--- config.mk ---
export PLATFORM = asap7
export DESIGN_NAME = button_bounce_gen_flat
export DESIGN_NICKNAME = d
export VERILOG_FILES = /design/src/rtl/bounce_pkg.sv /design/src/rtl/button_bounce_gen_if.sv /design/src/rtl/button_bounce_gen_lfsr16.sv /design/src/rtl/button_bounce_gen.sv /design/src/flat_wrapper.sv
export SDC_FILE = /design/constraint.sdc
export NUM_CORES = 1
export LEC_CHECK = 0
export ABC_CLOCK_PERIOD_IN_PS = 560
export BUFFER_PORTS_ARGS = -buffer_cell BUFx2_ASAP7_75t_R
export CAP_MARGIN = 0
export CORE_ASPECT_RATIO = 0.6
export CORE_MARGIN = 1
export CORE_UTILIZATION = 60
export CORNER = WC
export DETAILED_ROUTE_END_ITERATION = 12
export GPL_TIMING_DRIVEN = 0
export PLACE_DENSITY = 0.8
export SYNTH_ARGS = -nofsm -noshare
export SYNTH_HDL_FRONTEND = slang
export SYNTH_SLANG_ARGS = --single-unit
export TNS_END_PERCENT = 50
--- constraint.sdc ---
# times in ps, capacitances in fF
create_clock -name clk -period 560 [get_ports clk]
set_clock_uncertainty 10 [all_clocks]
set_input_delay 56 -clock clk [delete_from_list [all_inputs] [get_ports clk]]
set_output_delay 56 -clock clk [all_outputs]
set_load 5 [all_outputs]
--- src/rtl/bounce_pkg.sv ---
// Shared definitions for the button bounce emulator: state encoding, LFSR taps,
// default settle time and a counter-width helper.
package bounce_pkg;

  typedef enum logic [1:0] {
    IDLE     = 2'd0,
    BOUNCE_A = 2'd1,
    BOUNCE_B = 2'd2,
    SETTLE   = 2'd3
  } state_t;

  // Fibonacci taps 16,14,13,11 expressed as bit positions 15,13,12,10.
  localparam logic [15:0] LFSR_TAPS = 16'hB400;

  localparam int unsigned SETTLE_CYC_DEF = 64;

  function automatic int unsigned cnt_width(input int unsigned a, input int unsigned b);
    return $clog2(((a > b) ? a : b) + 1);
  endfunction

endpackage

--- src/rtl/button_bounce_gen_if.sv ---
// Command channel into the bounce emulator. A command transfers on a rising clk
// edge where cmd_valid && cmd_ready; cmd_ready is high only while idle.
interface button_bounce_gen_if;
  logic cmd_valid;
  logic cmd_level;
  logic cmd_ready;

  modport master (output cmd_valid, output cmd_level, input cmd_ready);
  modport slave  (input cmd_valid, input cmd_level, output cmd_ready);
endinterface

--- src/rtl/button_bounce_gen_lfsr16.sv ---
// 16-bit Fibonacci LFSR, free running, async active-low reset to SEED.
// A zero seed would lock up, so it is replaced by 16'h0001.
module lfsr16
  import bounce_pkg::*;
#(
  parameter logic [15:0] SEED = 16'hACE1
) (
  input  logic        clk,
  input  logic        rst_n,
  output logic [15:0] q
);

  localparam logic [15:0] SEED_EFF = (SEED == 16'h0000) ? 16'h0001 : SEED;

  always_ff @(posedge clk or negedge rst_n) begin
    if (!rst_n) q <= SEED_EFF;
    else        q <= {q[14:0], ^(q & LFSR_TAPS)};
  end

endmodule

--- src/rtl/button_bounce_gen.sv ---
// Bounce emulator: turns a clean level command into a glitch burst plus settle.
// Define BOUNCE_FIXED_EN for deterministic timing (n = CNT_MASK, gap = MIN_GAP).
module button_bounce_gen
  import bounce_pkg::*;
#(
  parameter int unsigned CNT_MASK   = 7,
  parameter int unsigned MIN_GAP    = 2,
  parameter int unsigned GAP_MASK   = 15,
  parameter int unsigned SETTLE_CYC = SETTLE_CYC_DEF,
  parameter logic [15:0] LFSR_SEED  = 16'hACE1
) (
  input  logic                 clk,
  input  logic                 rst_n,
  button_bounce_gen_if.slave   cmd,
  output logic                 btn_out,
  output logic                 busy,
  output logic                 done,
  output logic [3:0]           glitch_cnt,
  output state_t               dbg_state
);

  localparam int unsigned CNT_W = cnt_width(MIN_GAP + GAP_MASK, SETTLE_CYC);
  localparam logic [CNT_W-1:0] ONE         = CNT_W'(1);
  localparam logic [CNT_W-1:0] SETTLE_LOAD = CNT_W'(SETTLE_CYC);

  state_t           state;
  logic             tgt;
  logic             old;
  logic [3:0]       n_q;
  logic [CNT_W-1:0] cnt;
  logic             cmd_ready_q;
  logic [15:0]      lfsr;
  logic [3:0]       n_pick;
  logic [CNT_W-1:0] gap_pick;
  logic             unused_lfsr;

  lfsr16 #(.SEED(LFSR_SEED)) u_lfsr (
    .clk   (clk),
    .rst_n (rst_n),
    .q     (lfsr)
  );

`ifdef BOUNCE_FIXED_EN
  assign n_pick   = 4'(CNT_MASK);
  assign gap_pick = CNT_W'(MIN_GAP);
`else
  assign n_pick   = lfsr[3:0] & 4'(CNT_MASK);
  assign gap_pick = CNT_W'(MIN_GAP) + CNT_W'(lfsr[7:4] & 4'(GAP_MASK));
`endif

  assign unused_lfsr   = ^lfsr;
  assign cmd.cmd_ready = cmd_ready_q;
  assign dbg_state     = state;

  always_ff @(posedge clk or negedge rst_n) begin
    if (!rst_n) begin
      state       <= IDLE;
      tgt         <= 1'b0;
      old         <= 1'b0;
      n_q         <= 4'd0;
      cnt         <= '0;
      btn_out     <= 1'b0;
      cmd_ready_q <= 1'b1;
      busy        <= 1'b0;
      done        <= 1'b0;
      glitch_cnt  <= 4'd0;
    end else begin
      done <= 1'b0;
      case (state)
        IDLE: begin
          if (cmd.cmd_valid && cmd_ready_q) begin
            tgt         <= cmd.cmd_level;
            old         <= btn_out;
            n_q         <= n_pick;
            glitch_cnt  <= 4'd0;
            cmd_ready_q <= 1'b0;
            busy        <= 1'b1;
            if (cmd.cmd_level == btn_out) begin
              state <= SETTLE;
              cnt   <= SETTLE_LOAD;
            end else if (n_pick == 4'd0) begin
              btn_out <= cmd.cmd_level;
              state   <= SETTLE;
              cnt     <= SETTLE_LOAD;
            end else begin
              btn_out <= cmd.cmd_level;
              state   <= BOUNCE_A;
              cnt     <= gap_pick;
            end
          end
        end
        BOUNCE_A: begin
          if (cnt == ONE) begin
            btn_out <= old;
            cnt     <= gap_pick;
            state   <= BOUNCE_B;
          end else begin
            cnt <= cnt - ONE;
          end
        end
        BOUNCE_B: begin
          if (cnt == ONE) begin
            glitch_cnt <= (glitch_cnt == 4'hF) ? 4'hF : glitch_cnt + 4'd1;
            btn_out    <= tgt;
            // Burst ends once the glitch being completed is the n-th one.
            if (({1'b0, glitch_cnt} + 5'd1) == {1'b0, n_q}) begin
              state <= SETTLE;
              cnt   <= SETTLE_LOAD;
            end else begin
              state <= BOUNCE_A;
              cnt   <= gap_pick;
            end
          end else begin
            cnt <= cnt - ONE;
          end
        end
        SETTLE: begin
          if (cnt == ONE) begin
            state       <= IDLE;
            done        <= 1'b1;
            busy        <= 1'b0;
            cmd_ready_q <= 1'b1;
          end else begin
            cnt <= cnt - ONE;
          end
        end
        default: state <= IDLE;
      endcase
    end
  end

endmodule

--- src/flat_wrapper.sv ---
// flat-port wrapper written by rule: the top's interface ports become plain ports
module button_bounce_gen_flat import bounce_pkg::*;
#(
  parameter int unsigned CNT_MASK   = 7,
  parameter int unsigned MIN_GAP    = 2,
  parameter int unsigned GAP_MASK   = 15,
  parameter int unsigned SETTLE_CYC = SETTLE_CYC_DEF,
  parameter logic [15:0] LFSR_SEED  = 16'hACE1
)
  (clk, rst_n, btn_out, busy, done, glitch_cnt, dbg_state, cmd_cmd_valid, cmd_cmd_level, cmd_cmd_ready);
  button_bounce_gen_if cmd_i ();
  input  logic clk;
  input  logic rst_n;
  output logic btn_out;
  output logic busy;
  output logic done;
  output logic [3:0] glitch_cnt;
  output state_t dbg_state;
  input wire logic [$bits(cmd_i.cmd_valid)-1:0] cmd_cmd_valid;
  input wire logic [$bits(cmd_i.cmd_level)-1:0] cmd_cmd_level;
  output wire logic [$bits(cmd_i.cmd_ready)-1:0] cmd_cmd_ready;
  assign cmd_i.cmd_valid = cmd_cmd_valid;
  assign cmd_i.cmd_level = cmd_cmd_level;
  assign cmd_cmd_ready = cmd_i.cmd_ready;
  button_bounce_gen #(.CNT_MASK(CNT_MASK), .MIN_GAP(MIN_GAP), .GAP_MASK(GAP_MASK), .SETTLE_CYC(SETTLE_CYC), .LFSR_SEED(LFSR_SEED)) u_core (.clk(clk), .rst_n(rst_n), .cmd(cmd_i), .btn_out(btn_out), .busy(busy), .done(done), .glitch_cnt(glitch_cnt), .dbg_state(dbg_state));
endmodule
==> results of run 1 <==
==> synth_stat cells, types with 3 or more instances <==
| master | count |
|---|---|
| NOR2x1 | 8 |
| AO21x1 | 13 |
| AND2x2 | 9 |
| BUFx2 | 7 |
| INVx1 | 29 |
| BUFx6f | 3 |
| AND4x1 | 3 |
| OA211x2 | 8 |
| OR2x2 | 7 |
| AND3x1 | 6 |
| OA21x2 | 12 |
| XNOR2x2 | 7 |
| XOR2x2 | 5 |
| NOR3x1 | 3 |
| OR3x1 | 4 |
| AO32x1 | 4 |
| AOI21x1 | 6 |
| OAI21x1 | 6 |
| NAND2x1 | 15 |
| DFFASRHQNx1 | 38 |
==> sequential cells by signal, summed over array words and instances (netlist names) <==
register              count
u_core.u_lfsr.q          16
u_core.cnt                7
u_core.glitch_cnt         4
u_core.n_q                3
u_core.dbg_state          2
u_core.btn_out            1
u_core.busy               1
u_core.cmd.cmd_ready      1
u_core.done               1
u_core.old                1
u_core.tgt                1
==> worst max path at each step <==
stage                                startpoint                         to
4_1_cts               u_core.cnt[1]$_DFFE_PN0P_  u_core.cnt[1]$_DFFE_PN0P_
6_report              u_core.cnt[1]$_DFFE_PN0P_  u_core.cnt[1]$_DFFE_PN0P_
5_1_grt               u_core.cnt[1]$_DFFE_PN0P_  u_core.cnt[1]$_DFFE_PN0P_
3_3_place_gp          u_core.cnt[1]$_DFFE_PN0P_  u_core.cnt[1]$_DFFE_PN0P_
3_5_place_dp          u_core.cnt[1]$_DFFE_PN0P_  u_core.cnt[1]$_DFFE_PN0P_
2_1_floorplan  u_core.glitch_cnt[0]$_DFFE_PN0P_  u_core.cnt[1]$_DFFE_PN0P_
==> per-stage QoR <==
stage | cells | utilization | setup slack [ps]
2_1_floorplan | 247 | - | 97.1
3_3_place_gp | 300 | 0.698 | 76.8
3_5_place_dp | 300 | 0.698 | 73.7
4_1_cts | 309 | 0.713 | 70.3
5_1_grt | 309 | 0.713 | 57.0
6_report | 309 | 0.713 | 69.9
==> final cells by class <==
class                      instances  area share
inverter                          30      0.0373
multi-input combinational        129       0.399
clock inverter                     2     0.00410
buffer                            12      0.0316
clock buffer                       6      0.0152
tap                               40      0.0328
sequential                        38       0.405
timing repair buffer              14      0.0287
tie                               38      0.0467
==> cell usage in the layout (no fill, tap or decap) <==
cell type,synthesis,layout
DFFASRHQNx1,38,38
TIEHIx1,1,38
INVx1,29,29
BUFx2,7,26
NAND2x1,15,15
AO21x1,13,13
OA21x2,12,12
AND2x2,9,9
NOR2x1,8,8
OA211x2,8,8
XNOR2x2,7,7
OR2x2,7,7
AND3x1,6,6
AOI21x1,6,6
OAI21x1,6,6
XOR2x2,5,5
OR3x1,4,4
AO32x1,4,4
BUFx6f,3,3
AND4x1,3,3
NOR3x1,3,3
BUFx3,2,2
NAND3x1,2,2
AOI211x1,2,2
AO221x1,2,2
INVx3,0,2
INVx2,1,1
AND4x2,1,1
XNOR2x1,1,1
OA22x2,1,1
AOI221x1,1,1
AOI22x1,1,1
AO22x1,1,1
OAI22x1,1,1
BUFx8,0,1
==> kinds of logic (layout without fill, tap and decap cells) <==
kind of cell           after synthesis  after routing  synth area share
AO/OA/AOI/OAI                       58             58             0.212
XOR/XNOR                            13             13            0.0675
buffers and inverters               42             64            0.0788
other                                1             38           0.00141
flip-flops                          38             38             0.463
AND/OR/NAND/NOR                     58             58             0.177
==> routing by layer <==
metal,part of all wire,GRT usage
M4,0.14,0.0287
M5,0.017,0.0195
M2,0.42,0.228
M3,0.43,0.126
M7,0,0
M6,0,0
==> where the power goes <==
part	total, mW	switching (mW)	internal [mW]
clock network	0.0340	0.0209	0.0131
registers	0.0418	0.000303	0.0414
logic	0.00476	0.00332	0.00114
==> what timing repair did <==
action	CTS	global route
hold buffers	1	0
hold endpoints to repair	1	0
endpoints found under the setup margin	0	0
==> worst max-delay path, delay by kind of cell, from the launching register on <==
kind / cells / cell delay, ps
buffers and inverters: 3 / 92
AO/OA/AOI/OAI: 2 / 73
flip-flops: 1 / 127
AND/OR/NAND/NOR: 3 / 166
==> impl_results.md, run 1 <==
* Dominant cells by area after synthesis: DFFASRHQNx1, NAND2x1, INVx1, OA21x2, AO21x1
* DRC violations left at 0
* First-pass GRT wire length at around 860 µm
* Post-route setup TNS at 0 ps
* Synth warn at 1
* IO Pins at 14
* Period utilization at 0.875
* Fin area at approximately 36 µm²
* RSZ-0062 raised after global routing: false
* Placed inst area at 34.8 µm²
* Clock Latency Late Sink at approximately 81 ps
* Worst path slowest cell: DFFASRHQNx1
* Post-Syn Area at ~31 µm²
* Synth Instances at between 200 and 250
* Hold Vio Cnt, Final at 0
* R2r startpoint: u_core.cnt[1]$_DFFE_PN0P_
* Worst r2r path cells at 8
* Starting density of the core at 0.623
* Worst flop-to-flop path endpoint: u_core.cnt[1]$_DFFE_PN0P_
* Max Buffers Root-to-Sink at 2
* Overall Power at between 80 and 90 µW
* Gr ovfl total at 0
* CP Capture Type: flop
* H-Tree Level Count at 2
* Antenna diodes at 0
* PD cells at 2260 nW/µm²
* Final setup fails at 0
* Ys async rst share at 1.00
* Fin nets at 272
* Critical path arrival at between 500 and 600 ps
* Drt total wl at between 500 and 600 µm
* Die ar. at about 86 µm²
* Status: completed
* CP Cell Sequence: AND4x2, AND3x1, BUFx6f, AO21x1, BUFx6f, OR2x2, OA211x2, BUFx6f
* Postcts setup bufs at 0
* Fill count at about 280
* Required @ worst endpoint at 611 ps
* Per-cell routed wire length at between 1.5 and 2 µm
* Crit Path Category: reg -> reg
* Detail Route M4 WL at about 72 µm
* Slew @ Worst Pin at 269 ps
* Final Max Slew Viols at 0
* Max-cap violations at 0
* Post-synthesis sequential area ratio at 0.463
* CORE AREA at 49.9 µm²
* WHS at 7.82 ps
* CP dominant cell by count: BUFx6f
* CTS resizes at 0
* TritonRoute pass-1 iters at 4
* Die Height at between 7 and 8 µm
* Worst hold path class: in -> async
* M2 Routed Length at about 220 µm
* CTS clk-pin slew, worst paths at 56 ps
* TritonCTS Buffers at 5
* Via/cell ratio at 6.67
* Mapped Avg Cell Area at approximately 0.15 µm²
* CTS sink cnt at 38
* GRT Overall Usage at 0.0804
* Total number of vias at approximately 2.1k
* Final min period at 490 ps
* Slew headroom at 0.159
* Ys flop type: DFFASRHQNx1
* Max incr delay on CP at 127 ps
* Startpoint class of the critical path: flop
* Area Overhead vs Synth at 14.4%
* CTS Root Buffer Type: BUFx2
* Vias in the first global route at 1817
* Initial drt markers at a little under 80
* Cell taking the most area after synthesis: DFFASRHQNx1
* HPWL after DPL at about 390 µm
* Num rows at 20
* Flop-to-flop setup slack at 70 ps
* Max IR drop VDD at ~0.00094 V
* ANT nets after route at 0
* IO Port Bufs at 13
* Die Wd at 11.3 µm
* Flops & latches, synth at 38
* Yosys cell types at 33
* Routed wl M3 at 227 µm
* Post-synth top area share at 0.463
* CTS tree: built
* Max Fclk at between 2 and 2.5 GHz
* GPL Wtd Cong at 0.562
* Leakage at a little over 400 nW
* Worst-path maximum fanout at 10
* Pin count of the biggest net entering global routing at 39
* FF/Latch Area at ~14 µm²
* Share of cells above drive strength 1 at 0.316
* Multi-input logic area at approximately 14 µm²
Note: power is estimated with default switching activity, not from simulation.
==> run 2, diff against run 1 <==
--- a/config.mk
+++ b/config.mk
@@ -14,7 +14,8 @@
 export CORNER = WC
 export DETAILED_ROUTE_END_ITERATION = 12
 export GPL_TIMING_DRIVEN = 0
-export PLACE_DENSITY = 0.8
+export PLACE_DENSITY = 0.81
+export RECOVER_POWER = 50
 export SYNTH_ARGS = -nofsm -noshare
 export SYNTH_HDL_FRONTEND = slang
 export SYNTH_SLANG_ARGS = --single-unit
==> run 2 against run 1 <==
  * Power fell by 3.0%
  * Maximum frequency rose by 0.48%
  * Sequential share of layout area is 0.083 points higher
  * Combinational power about the same
  * Flip-flop and latch count stayed put
  * Core utilization shrank 0.15 points
==> impl_results.md, run 2 (synthesis gave the netlist of run 1 again) <==
* Post-route setup TNS at 0 ps
* Max Buffers Root-to-Sink at 2
* RSZ-0062 raised after global routing: false
* Per-cell routed wire length at 1.71 µm
* Largest Register: u_core.u_lfsr.q
* Critical path arrival at between 500 and 600 ps
* PD cells at roughly 2200 nW/µm²
* Initial drt markers at 58
* CTS resizes at 0
* Period utilization at 0.871
* Max Fclk at between 2 and 2.5 GHz
* GRT Overall Usage at 0.0805
* R2r startpoint: u_core.cnt[1]$_DFFE_PN0P_
* Worst hold path class: in -> async
* Via/cell ratio at 6.73
* Clock Latency Late Sink at roughly 80 ps
* Final std cells w/o fill at ~310
* CORE AREA at 49.9 µm²
* H-Tree Level Count at 2
* Max-cap violations at 0
* Total number of vias at roughly 2.1k
* Share of cells above drive strength 1 at 0.316
* Slew headroom at 0.145
* CP dominant cell by count: BUFx6f
* Required @ worst endpoint at between 600 and 700 ps
* Pin count of the biggest net entering global routing at 39
* Cts hold-fix bufs at 1
* HPWL after DPL at between 400 and 500 µm
* CP top delay family: simple AND/OR/NAND/NOR gates
* Max IR drop VDD at ~0.00099 V
* IO Pins at 14
* TritonCTS Buffers at 5
* Worst setup margin at 72.2 ps
* CTS tree: built
* First-pass GRT wire length at about 870 µm
* CTS sink cnt at 38
* Drt total wl at 528 µm
* CTS Root Buffer Type: BUFx2
* DRC violations left at 0
* ANT nets after route at 0
* GPL Wtd Cong at 0.583
* Worst path slowest cell: DFFASRHQNx1
* TritonRoute pass-1 iters at 4
* Vias in the first global route at 1834
* IO Port Bufs at 13
* Fin nets at 272
* Status: completed
* Area Overhead vs Synth at 14.2%
* Die Wd at 11.3 µm
* Die ar. at ~86 µm²
* Startpoint class of the critical path: flop
* Flop-to-flop setup slack at approximately 72 ps
* Commonest non-fill, non-tap cells in the layout: DFFASRHQNx1, TIEHIx1, INVx1
* Starting density of the core at 0.623
* Buffers & Inverters on Critical Path at 3
* Hold Vio Cnt, Final at 0
* Postcts setup bufs at 0
* Die Height at 7.58 µm
* WHS at approximately 9 ps
* Largest register FFs at 16
* CP Capture Type: flop
* Final min period at about 500 ps
* CTS clk-pin slew, worst paths at 59 ps
* Antenna diodes at 0
* Gr ovfl total at 0
* Crit Path Category: reg -> reg
* Worst r2r path cells at 8
* Worst flop-to-flop path endpoint: u_core.cnt[1]$_DFFE_PN0P_
* Final setup fails at 0
* Worst-path maximum fanout at 10
* Largest registers: u_core.u_lfsr.q x16, u_core.cnt x7, u_core.glitch_cnt x4
* Pre-CTS setup slack at between 70 and 80 ps
* Leakage at between 400 and 500 nW
* CP Cell Sequence: AND4x2, AND3x1, BUFx6f, AO21x1, BUFx6f, OR2x2, OA211x2, BUFx6f
* Placed cell count at 300
* Slew @ Worst Pin at about 270 ps
* Max incr delay on CP at around 130 ps
* Final Max Slew Viols at 0
* Num rows at 20
==> run 2: cell count changes in the layout (fill, tap and decap cells not counted) <==
cell,before,now
BUFx8,1,0
INVx5,0,1
==> run 2: routing by layer <==
layer / up-vias / wire length (µm) / part of all wire / GRT usage
M1: 771 / - / - / -
M6: 0 / 0 / 0 / 0
M2: 1137 / 214 / 0.41 / 0.214
M4: 10 / 70 / 0.13 / 0.0244
M3: 162 / 235 / 0.45 / 0.143
M5: 0 / 7 / 0.013 / 0.0165
M7: - / 0 / 0 / 0
==> run 2: stage by stage <==
stage	cell area, µm²	util	power (mW)
detailed placement	34.8	0.698	0.0478
global placement	34.8	0.698	0.0478
floorplan	32.7	-	0.0460
global route	35.5	0.712	0.0812
finish	35.5	0.712	0.0781
CTS	35.5	0.712	0.0785
==> run 2: worst max path at each step <==
stage | from | slack [ps] | cells past startpoint | end
5_1_grt | u_core.cnt[1]$_DFFE_PN0P_ | 63 | 8 | u_core.cnt[1]$_DFFE_PN0P_
6_report | u_core.cnt[1]$_DFFE_PN0P_ | 72 | 8 | u_core.cnt[1]$_DFFE_PN0P_
4_1_cts | u_core.cnt[1]$_DFFE_PN0P_ | 74 | 8 | u_core.cnt[1]$_DFFE_PN0P_
3_5_place_dp | u_core.cnt[1]$_DFFE_PN0P_ | 78 | 8 | u_core.cnt[1]$_DFFE_PN0P_
3_3_place_gp | u_core.cnt[1]$_DFFE_PN0P_ | 78 | 8 | u_core.cnt[1]$_DFFE_PN0P_
2_1_floorplan | u_core.glitch_cnt[0]$_DFFE_PN0P_ | 97 | 7 | u_core.cnt[1]$_DFFE_PN0P_
==> run 2: layout make-up <==
cell class / instances / area (µm²)
flip-flops and latches: 38 / 14.4
clock buffers: 5 / 0.365
clock inverters: 3 / 0.248
well taps: 40 / 1.17
plain buffers: 12 / 1.12
tie cells: 38 / 1.66
fillers: 288 / 14.4
repair buffers: 14 / 1.02
multi-input cells: 129 / 14.2
inverters: 30 / 1.33
==> run 2: power by group <==
group / switching (mW) / total (mW) / internal (mW)
Sequential: 0.000274 / 0.0418 / 0.0414
Clock: 0.0221 / 0.0316 / 0.00945
Combinational: 0.00334 / 0.00478 / 0.00114
Total: 0.0257 / 0.0781 / 0.0520
==> run 3, diff against run 2 <==
--- a/config.mk
+++ b/config.mk
@@ -5,16 +5,15 @@
 export SDC_FILE = /design/constraint.sdc
 export NUM_CORES = 1
 export LEC_CHECK = 0
-export ABC_CLOCK_PERIOD_IN_PS = 560
+export ABC_CLOCK_PERIOD_IN_PS = 605
 export BUFFER_PORTS_ARGS = -buffer_cell BUFx2_ASAP7_75t_R
 export CAP_MARGIN = 0
 export CORE_ASPECT_RATIO = 0.6
-export CORE_MARGIN = 1
-export CORE_UTILIZATION = 60
+export CORE_UTILIZATION = 61
 export CORNER = WC
 export DETAILED_ROUTE_END_ITERATION = 12
 export GPL_TIMING_DRIVEN = 0
-export PLACE_DENSITY = 0.81
+export PLACE_DENSITY = 0.82
 export RECOVER_POWER = 50
 export SYNTH_ARGS = -nofsm -noshare
 export SYNTH_HDL_FRONTEND = slang
==> constraint.sdc (replaced) <==
# times in ps, capacitances in fF
create_clock -name clk -period 605 [get_ports clk]
set_clock_uncertainty 10 [all_clocks]
set_input_delay 60.5 -clock clk [delete_from_list [all_inputs] [get_ports clk]]
set_output_delay 60.5 -clock clk [all_outputs]
set_load 5 [all_outputs]
==> run 3 against run 2 <==
  * First-iteration DRC count increased by 28%
  * Flip-flop and latch count unchanged
  * Cell count unchanged
  * Die area decreased by 1.3%
  * Critical path type unchanged
  * Largest cell class unchanged
  * Highest routed layer unchanged
==> impl_results.md, run 3 (synthesis gave the netlist of run 1 again) <==
* Pre-CTS setup slack at approximately 120 ps
* TritonCTS Buffers at 5
* Status: completed
* Required @ worst endpoint at 663 ps
* Overall Power at between 70 and 80 µW
* Num rows at 20
* Vias in the first global route at 1807
* Final min period at about 490 ps
* PD cells at around 2200 nW/µm²
* Via/cell ratio at just under 7
* GPL Wtd Cong at between 0.5 and 0.6
* DRC violations left at 0
* Crit Path Category: reg -> reg
* CORE AREA at 49.6 µm²
* Antenna diodes at 0
* Placed cell count at 300
* Die ar. at 84.4 µm²
* Initial drt markers at between 70 and 80
* IO Port Bufs at 13
* Leakage at about 410 nW
* H-Tree Level Count at 2
* Critical path arrival at 551 ps
* Max-cap violations at 0
* CTS tree: built
* GRT Overall Usage at 0.0826
* CP Capture Type: flop
* Fin area at roughly 36 µm²
* Slew headroom at 0.147
* ANT nets after route at 0
* Largest Register: u_core.u_lfsr.q
* Share of cells above drive strength 1 at 0.316
* Largest registers: u_core.u_lfsr.q x16, u_core.cnt x7, u_core.glitch_cnt x4
* Max Fclk at roughly 2 GHz
* Commonest non-fill, non-tap cells in the layout: DFFASRHQNx1, TIEHIx1, INVx1
* Area Overhead vs Synth at 14.7%
* Postcts setup bufs at 0
* CTS clk-pin slew, worst paths at ~60 ps
* Slew @ Worst Pin at 273 ps
* Gr ovfl total at 0
* Final Max Slew Viols at 0
* IO Pins at 14
* Per-cell routed wire length at between 1.5 and 2 µm
* Final setup fails at 0
* CTS sink cnt at 38
* Max IR drop VDD at 0.00127 V
* Startpoint class of the critical path: flop
* Clock Latency Late Sink at between 80 and 90 ps
* RSZ-0062 raised after global routing: false
* Pin count of the biggest net entering global routing at 39
* WHS at between 5 and 6 ps
* Max Buffers Root-to-Sink at 2
* Die Wd at approximately 11 µm
* CTS Root Buffer Type: BUFx2
* Die Height at about 7.5 µm
* Finished Core Util at 0.719
* Hold Vio Cnt, Final at 0
* Worst setup margin at around 110 ps
* Drt total wl at about 540 µm
* Worst-path maximum fanout at 10
* Worst hold path class: in -> async
* Post-route setup TNS at 0 ps
* Largest register FFs at 16
* Total number of vias at about 2.1k
* Starting density of the core at 0.627
* Placed inst area at ~35 µm²
* TritonRoute pass-1 iters at 4
* Fin nets at around 270
* First-pass GRT wire length at just under 900 µm
* Final std cells w/o fill at just over 300
* Period utilization at 0.814
* HPWL after DPL at 400 µm
run 3: cell types whose count changed in the layout (fill, tap and decap cells not counted):
cell / delta
BUFx10: +1
INVx4: +1
INVx3: -2
run 3: power by group:
part           internal (mW)  switching (mW)  total, mW
combinational        0.00105         0.00307    0.00443
clock                 0.0137          0.0210     0.0347
sequential            0.0383        0.000242     0.0386
run 3: path summary, 6_finish.rpt:
kind | startpoint | end | slack, ps | depth (start not counted)
max in group asynchronous | rst_n | u_core.u_lfsr.q[5]$_DFF_PN1_ | 446 | 1
min | rst_n | u_core.cnt[3]$_DFFE_PN0P_ | 5 | 1
min in group clk | cmd_cmd_level | u_core.tgt$_DFFE_PN0P_ | 20 | 3
max | u_core.cnt[1]$_DFFE_PN0P_ | u_core.cnt[1]$_DFFE_PN0P_ | 112 | 8
min reg2reg | u_core.u_lfsr.q[14]$_DFF_PN0_ | u_core.u_lfsr.q[15]$_DFF_PN1_ | 46 | 1
max reg2reg | u_core.cnt[1]$_DFFE_PN0P_ | u_core.cnt[1]$_DFFE_PN0P_ | 112 | 8
run 3: cell type report:
type,instances,area [µm²]
sequential,38,14.4
buffer,12,1.12
fill,259,13.9
tap,40,1.17
timing repair buffer,14,1.02
multi-input combinational,129,14.2
clock inverter,2,0.190
tie,38,1.66
clock buffer,6,0.569
inverter,30,1.33
run 3: routing by layer:
layer  wire length (µm)  global-route usage
M7                    0                   0
M6                    0                   0
M5                   10              0.0230
M4                   74              0.0405
M3                  239               0.141
M2                  216               0.209
run 3: critical path, stage by stage (launching register included):
cell         delay, ps
DFFASRHQNx1        131
AND4x2              88
AND3x1              48
BUFx6f              36
AO21x1              34
BUFx6f              33
OR2x2               30
OA211x2             39
BUFx6f              23
run 3: timing repair:
item | in CTS | in global routing
gates resized for setup | 0 | 0
hold buffers | 1 | 0
hold endpoints to repair | 1 | 0
